$ cat config.mk
export PLATFORM = ihp-sg13g2
export DESIGN_NAME = register_bank
export DESIGN_NICKNAME = d
export VERILOG_FILES = /design/src/rtl/register_bank.sv
export SDC_FILE = /design/constraint.sdc
export NUM_CORES = 2
export LEC_CHECK = 0
export BUFFER_PORTS_ARGS = -buffer_cell sg13g2_buf_2
export CAP_MARGIN = 20
export CORE_ASPECT_RATIO = 0.5
export CORE_MARGIN = 24
export CORE_UTILIZATION = 54
export CTS_CLUSTER_SIZE = 5
export DETAILED_ROUTE_END_ITERATION = 12
export PLACE_DENSITY = 0.82
export SLEW_MARGIN = 25
export SYNTH_ARGS = -nofsm -noshare
export SYNTH_HDL_FRONTEND = slang
export SYNTH_SLANG_ARGS = --single-unit
$ cat constraint.sdc
create_clock -name Clock -period 2.35 [get_ports Clock]
set_clock_uncertainty 0.2 [all_clocks]
set_input_delay 0.705 -clock Clock [delete_from_list [all_inputs] [get_ports Clock]]
set_output_delay 0.705 -clock Clock [all_outputs]
set_load 0.02 [all_outputs]
$ cat src/rtl/register_bank.sv
// register_bank: 32 x 32-bit architectural register storage with byte-enabled write-back.
// It has a per-register pending scoreboard (issue reserves, write-back clears), a one-cycle
// stray write-back flag, and a committed-write counter. Every output comes straight from a flop.
// Optional build macro: ZERO_REG_EN. When it is defined, R0 is hard-wired to zero and
// reservations to address 0 are ignored.
module register_bank #(
   parameter int DATA_W = 32,
   parameter int NREG   = 32,
   parameter int CNT_W  = 16
) (
   input  logic                Clock,
   input  logic                Reset_n,
   input  logic                WrEn,
   input  logic [4:0]          WrAdd,
   input  logic [DATA_W-1:0]   WrData,
   input  logic [DATA_W/8-1:0] WrByteEn,
   input  logic                ResvEn,
   input  logic [4:0]          ResvAdd,
   output logic [DATA_W-1:0]   R0,
   output logic [DATA_W-1:0]   R1,
   output logic [DATA_W-1:0]   R2,
   output logic [DATA_W-1:0]   R3,
   output logic [DATA_W-1:0]   R4,
   output logic [DATA_W-1:0]   R5,
   output logic [DATA_W-1:0]   R6,
   output logic [DATA_W-1:0]   R7,
   output logic [DATA_W-1:0]   R8,
   output logic [DATA_W-1:0]   R9,
   output logic [DATA_W-1:0]   R10,
   output logic [DATA_W-1:0]   R11,
   output logic [DATA_W-1:0]   R12,
   output logic [DATA_W-1:0]   R13,
   output logic [DATA_W-1:0]   R14,
   output logic [DATA_W-1:0]   R15,
   output logic [DATA_W-1:0]   R16,
   output logic [DATA_W-1:0]   R17,
   output logic [DATA_W-1:0]   R18,
   output logic [DATA_W-1:0]   R19,
   output logic [DATA_W-1:0]   R20,
   output logic [DATA_W-1:0]   R21,
   output logic [DATA_W-1:0]   R22,
   output logic [DATA_W-1:0]   R23,
   output logic [DATA_W-1:0]   R24,
   output logic [DATA_W-1:0]   R25,
   output logic [DATA_W-1:0]   R26,
   output logic [DATA_W-1:0]   R27,
   output logic [DATA_W-1:0]   R28,
   output logic [DATA_W-1:0]   R29,
   output logic [DATA_W-1:0]   R30,
   output logic [DATA_W-1:0]   R31,
   output logic [NREG-1:0]     Pending,
   output logic                StrayWr,
   output logic [CNT_W-1:0]    WrCount
);

   localparam int NBYTE = DATA_W / 8;

`ifdef ZERO_REG_EN
   localparam bit ZERO_REG = 1'b1;
`else
   localparam bit ZERO_REG = 1'b0;
`endif

   logic [DATA_W-1:0] regs_reg  [NREG];
   logic [DATA_W-1:0] regs_next [NREG];
   logic [NREG-1:0]   pending_reg;
   logic [NREG-1:0]   pending_next;
   logic              stray_reg;
   logic              stray_next;
   logic [CNT_W-1:0]  count_reg;
   logic [CNT_W-1:0]  count_next;
   logic              committed;
   logic [DATA_W-1:0] be_mask;
   logic [NREG-1:0]   wr_hit;
   logic [NREG-1:0]   resv_hit;

   // A write with no byte enabled is a no-op everywhere, including the counter and scoreboard.
   assign committed = WrEn && (WrByteEn != '0);

   // Expand the byte enables into a bit mask for merging.
   genvar bi;
   generate
      for (bi = 0; bi < NBYTE; bi++) begin : g_mask
         assign be_mask[8*bi +: 8] = {8{WrByteEn[bi]}};
      end
   endgenerate

   // Compute the next data word and pending bit for each register.
   // A reservation on the same edge as the write-back wins, so pending stays set.
   genvar gi;
   generate
      for (gi = 0; gi < NREG; gi++) begin : g_reg
         logic hard_zero;
         assign hard_zero        = ZERO_REG && (gi == 0);
         assign wr_hit[gi]       = committed && (WrAdd == 5'(gi));
         assign resv_hit[gi]     = ResvEn && (ResvAdd == 5'(gi)) && !hard_zero;
         assign regs_next[gi]    = (wr_hit[gi] && !hard_zero)
                                   ? ((WrData & be_mask) | (regs_reg[gi] & ~be_mask))
                                   : regs_reg[gi];
         assign pending_next[gi] = resv_hit[gi] | (pending_reg[gi] & ~wr_hit[gi]);
      end
   endgenerate

   // Stray is judged on the pending bit as it was before this edge.
   assign stray_next = committed && !pending_reg[WrAdd] && !(ZERO_REG && (WrAdd == 5'd0));
   assign count_next = committed ? (count_reg + CNT_W'(1)) : count_reg;

   // Register file storage.
   always_ff @(posedge Clock or negedge Reset_n) begin
      if (!Reset_n) begin
         for (int i = 0; i < NREG; i++) begin
            regs_reg[i] <= '0;
         end
      end else begin
         for (int i = 0; i < NREG; i++) begin
            regs_reg[i] <= regs_next[i];
         end
      end
   end

   // Pending scoreboard, stray flag and committed-write counter.
   always_ff @(posedge Clock or negedge Reset_n) begin
      if (!Reset_n) begin
         pending_reg <= '0;
         stray_reg   <= 1'b0;
         count_reg   <= '0;
      end else begin
         pending_reg <= pending_next;
         stray_reg   <= stray_next;
         count_reg   <= count_next;
      end
   end

   assign Pending = pending_reg;
   assign StrayWr = stray_reg;
   assign WrCount = count_reg;

   assign R0  = regs_reg[0];
   assign R1  = regs_reg[1];
   assign R2  = regs_reg[2];
   assign R3  = regs_reg[3];
   assign R4  = regs_reg[4];
   assign R5  = regs_reg[5];
   assign R6  = regs_reg[6];
   assign R7  = regs_reg[7];
   assign R8  = regs_reg[8];
   assign R9  = regs_reg[9];
   assign R10 = regs_reg[10];
   assign R11 = regs_reg[11];
   assign R12 = regs_reg[12];
   assign R13 = regs_reg[13];
   assign R14 = regs_reg[14];
   assign R15 = regs_reg[15];
   assign R16 = regs_reg[16];
   assign R17 = regs_reg[17];
   assign R18 = regs_reg[18];
   assign R19 = regs_reg[19];
   assign R20 = regs_reg[20];
   assign R21 = regs_reg[21];
   assign R22 = regs_reg[22];
   assign R23 = regs_reg[23];
   assign R24 = regs_reg[24];
   assign R25 = regs_reg[25];
   assign R26 = regs_reg[26];
   assign R27 = regs_reg[27];
   assign R28 = regs_reg[28];
   assign R29 = regs_reg[29];
   assign R30 = regs_reg[30];
   assign R31 = regs_reg[31];

endmodule

==> flow_metrics.env <==
export IMPL_cp_required_ps=2440
export IMPL_r2r_slack_ps=940
export IMPL_synth_avg_cell_area_um2=28.9
export IMPL_antenna_left=0
export IMPL_cts_resized=0
export IMPL_min_from="WrCount[15]$_DFFE_PN0P_"
export IMPL_io_buffers=1122
export IMPL_vias=31401
export IMPL_synth_cells=2745
export IMPL_worstPathArrival_ps=2110
export IMPL_clock_sink_count=1073
export IMPL_crit_chain="buf_2, nor4_2, nor2_2, and2_2, buf_4, nand2_2, mux2_1"
export IMPL_grt_pass1_wl_um=319000
export IMPL_critPathLaunchType="primary input"
export IMPL_cts_tree="done"
export IMPL_ys_seq_area_share_pct=66.2
export IMPL_antenna_found_initial=3
export IMPL_route_detailed_drc=0
export IMPL_rows=71
export IMPL_tns_ps=0
export IMPL_dp_cells=3991
export IMPL_dp_hpwl_um=180000
export IMPL_ys_seq_elements=1073
export IMPL_max_slew_margin_pct=83.8
export IMPL_synth_distinct_cells=35
export IMPL_area_growth_pct=28.3
export IMPL_powerDensity_nw_per_um2=583
export IMPL_grt_pass1_vias=30422
export IMPL_final_common_cell="buf_2"
export IMPL_drv_slew=0
export IMPL_cp_end_kind="register"
export IMPL_fin_crit_ps=2010
export IMPL_gr_total_overflow=0
export IMPL_worst_slew_pin_slew_ps=407
export IMPL_synth_area_top_cells="dfrbpq_1 (66%), mux2_1 (24%), buf_8 (3.9%)"
export IMPL_syn_area_um2=79300
export IMPL_whs_path_depth=1
export IMPL_pre_cts_slack_ps=-73.9
export IMPL_htreeDepth=5
export IMPL_die_w_um=590
export IMPL_cpPeakStageDelay_ps=380
export IMPL_syn_nets=2795
export IMPL_fmax_mhz=496
export IMPL_r2r_start="WrCount[5]$_DFFE_PN0P_"
export IMPL_cpMaxStageDelayCell="nor4_2"
export IMPL_r2r_end="WrCount[15]$_DFFE_PN0P_"
export IMPL_synth_top_area_cell="dfrbpq_1"
export IMPL_layout_drive_gt1_share_pct=38.2
export IMPL_grt_util_all_layers_pct=15.6
export IMPL_wire_per_inst_um=55.6
export IMPL_cts_setup_buffers=0
export IMPL_hold_end="WrCount[15]$_DFFE_PN0P_"
export IMPL_timing_final_crit_share_pct=85.7
export IMPL_clock_latency_ps=420
export IMPL_crit_path_max_fanout=8
export IMPL_nWellTaps=0
export IMPL_coreArea_um2=145000
export IMPL_wl_um=237000
export IMPL_cp_top_family="simple AND/OR/NAND/NOR gates"
export IMPL_initial_core_util_pct=54.6
export IMPL_vias_per_cell=7.36
export IMPL_grt_max_degree=17
export IMPL_setup_slack_ps=335
export IMPL_p_leak_nw=3840
export IMPL_final_cell_mix="buf_2 (1,178), dfrbpq_1 (1,073), mux2_1 (1,034)"
export IMPL_drv_fanout=1
export IMPL_setup_violations=0
export IMPL_ctsLongestPathBuffers=4
export IMPL_violations="fanout limit"
export IMPL_reg2reg_depth=5
export IMPL_clk_pin_slew_ps=20
export IMPL_firstDrtPassIters=5
export IMPL_cts_made_buffers=264
export IMPL_critPathKind="in -> reg"
export IMPL_gp_congestion=0.501
export IMPL_io_pins=1123
export IMPL_die_area_um2=188000
export IMPL_synth_top_area_share_pct=66.2
export IMPL_path_buf_inv=2
export IMPL_stdcell_count=4268
export IMPL_yosysWarnings=1
export IMPL_ir_drop_v=0.0381
export IMPL_root_buffer="buf_16"
export IMPL_layout_nets=4307
export IMPL_finalHoldViolations=0
export IMPL_rsz0062_at_grt="no"
export IMPL_drt_iter0_markers=3023
export IMPL_outcome="complete, but fails checks"
export IMPL_min_path_type="reg -> reg"
export IMPL_cts_hold_buffers=0
export IMPL_drv_cap=0
export IMPL_die_h_um=319
[worst reg2reg max path, stage by stage (launching register included)]
cell,delay [ps]
dfrbpq_1,240
and3_1,160
nand3_1,150
nor3_2,210
nand4_1,200
xnor2_1,130
[synth_stat cells, drive strengths merged]
cell,n
a21oi,1
a221oi,2
a22oi,3
and2,24
and3,4
and4,1
buf,325
dfrbpq,1073
inv,5
mux2,1034
mux4,4
nand2,145
nand2b,3
nand3,12
nand4,2
nor2,9
nor2b,6
nor3,5
nor4,1
o21ai,65
or2,2
or3,1
or4,2
xnor2,12
xor2,4
[worst max path at each step]
stage	end	from	cells past startpoint
finish	R18[12]$_DFFE_PN0P_	WrByteEn[3]	7
global route	R18[12]$_DFFE_PN0P_	WrByteEn[3]	7
CTS	R19[29]$_DFFE_PN0P_	WrByteEn[3]	8
detailed placement	R19[4]$_DFFE_PN0P_	WrByteEn[3]	7
global placement	R19[24]$_DFFE_PN0P_	WrByteEn[3]	8
floorplan	R19[10]$_DFFE_PN0P_	WrByteEn[0]	10
[cell families after synthesis]
group | after synthesis | synth area share, %
xor+xnor | 16 | 0.293
mux | 1038 | 23.8
buf+inv | 330 | 6.20
flops | 1073 | 66.2
simple gates | 217 | 2.59
compound gates | 71 | 0.832
[per-layer routing]
metal	part of all wire, %	routed length (um)	up-vias	GRT usage, %
Metal5	0.014	33	-	0
Metal1	-	-	13365	-
Metal2	59	140000	16341	44.5
Metal3	33	78400	1687	18.6
Metal4	8.1	19200	8	1.98
[power by group]
| group | internal (mW) | switching [mW] | total, mW |
|---|---|---|---|
| Clock | 16.8 | 7.02 | 23.9 |
| Sequential | 28.0 | 1.20 | 29.2 |
| Combinational | 2.50 | 3.70 | 6.21 |
[cell type report]
cell class                 count  area [um2]
sequential                  1073       52600
fill                        5369       43700
multi-input combinational   1342       21900
timing repair buffer        1571       14900
clock buffer                 273       12400
inverter                       5        29.0
antenna                        3        16.3
clock inverter                 1        7.26
[metrics by stage]
step                hold WS, ps  area, um2  power [mW]  util (%)
floorplan                   120      79300        31.8         -
global placement           71.2      89300        35.2      61.4
detailed placement         78.0      89400        35.4      61.4
CTS                        85.7     102000        59.1      70.0
global route                101     102000        60.3      70.0
finish                     86.8     102000        59.3      70.0
Note: power is estimated with default switching activity, not from simulation.
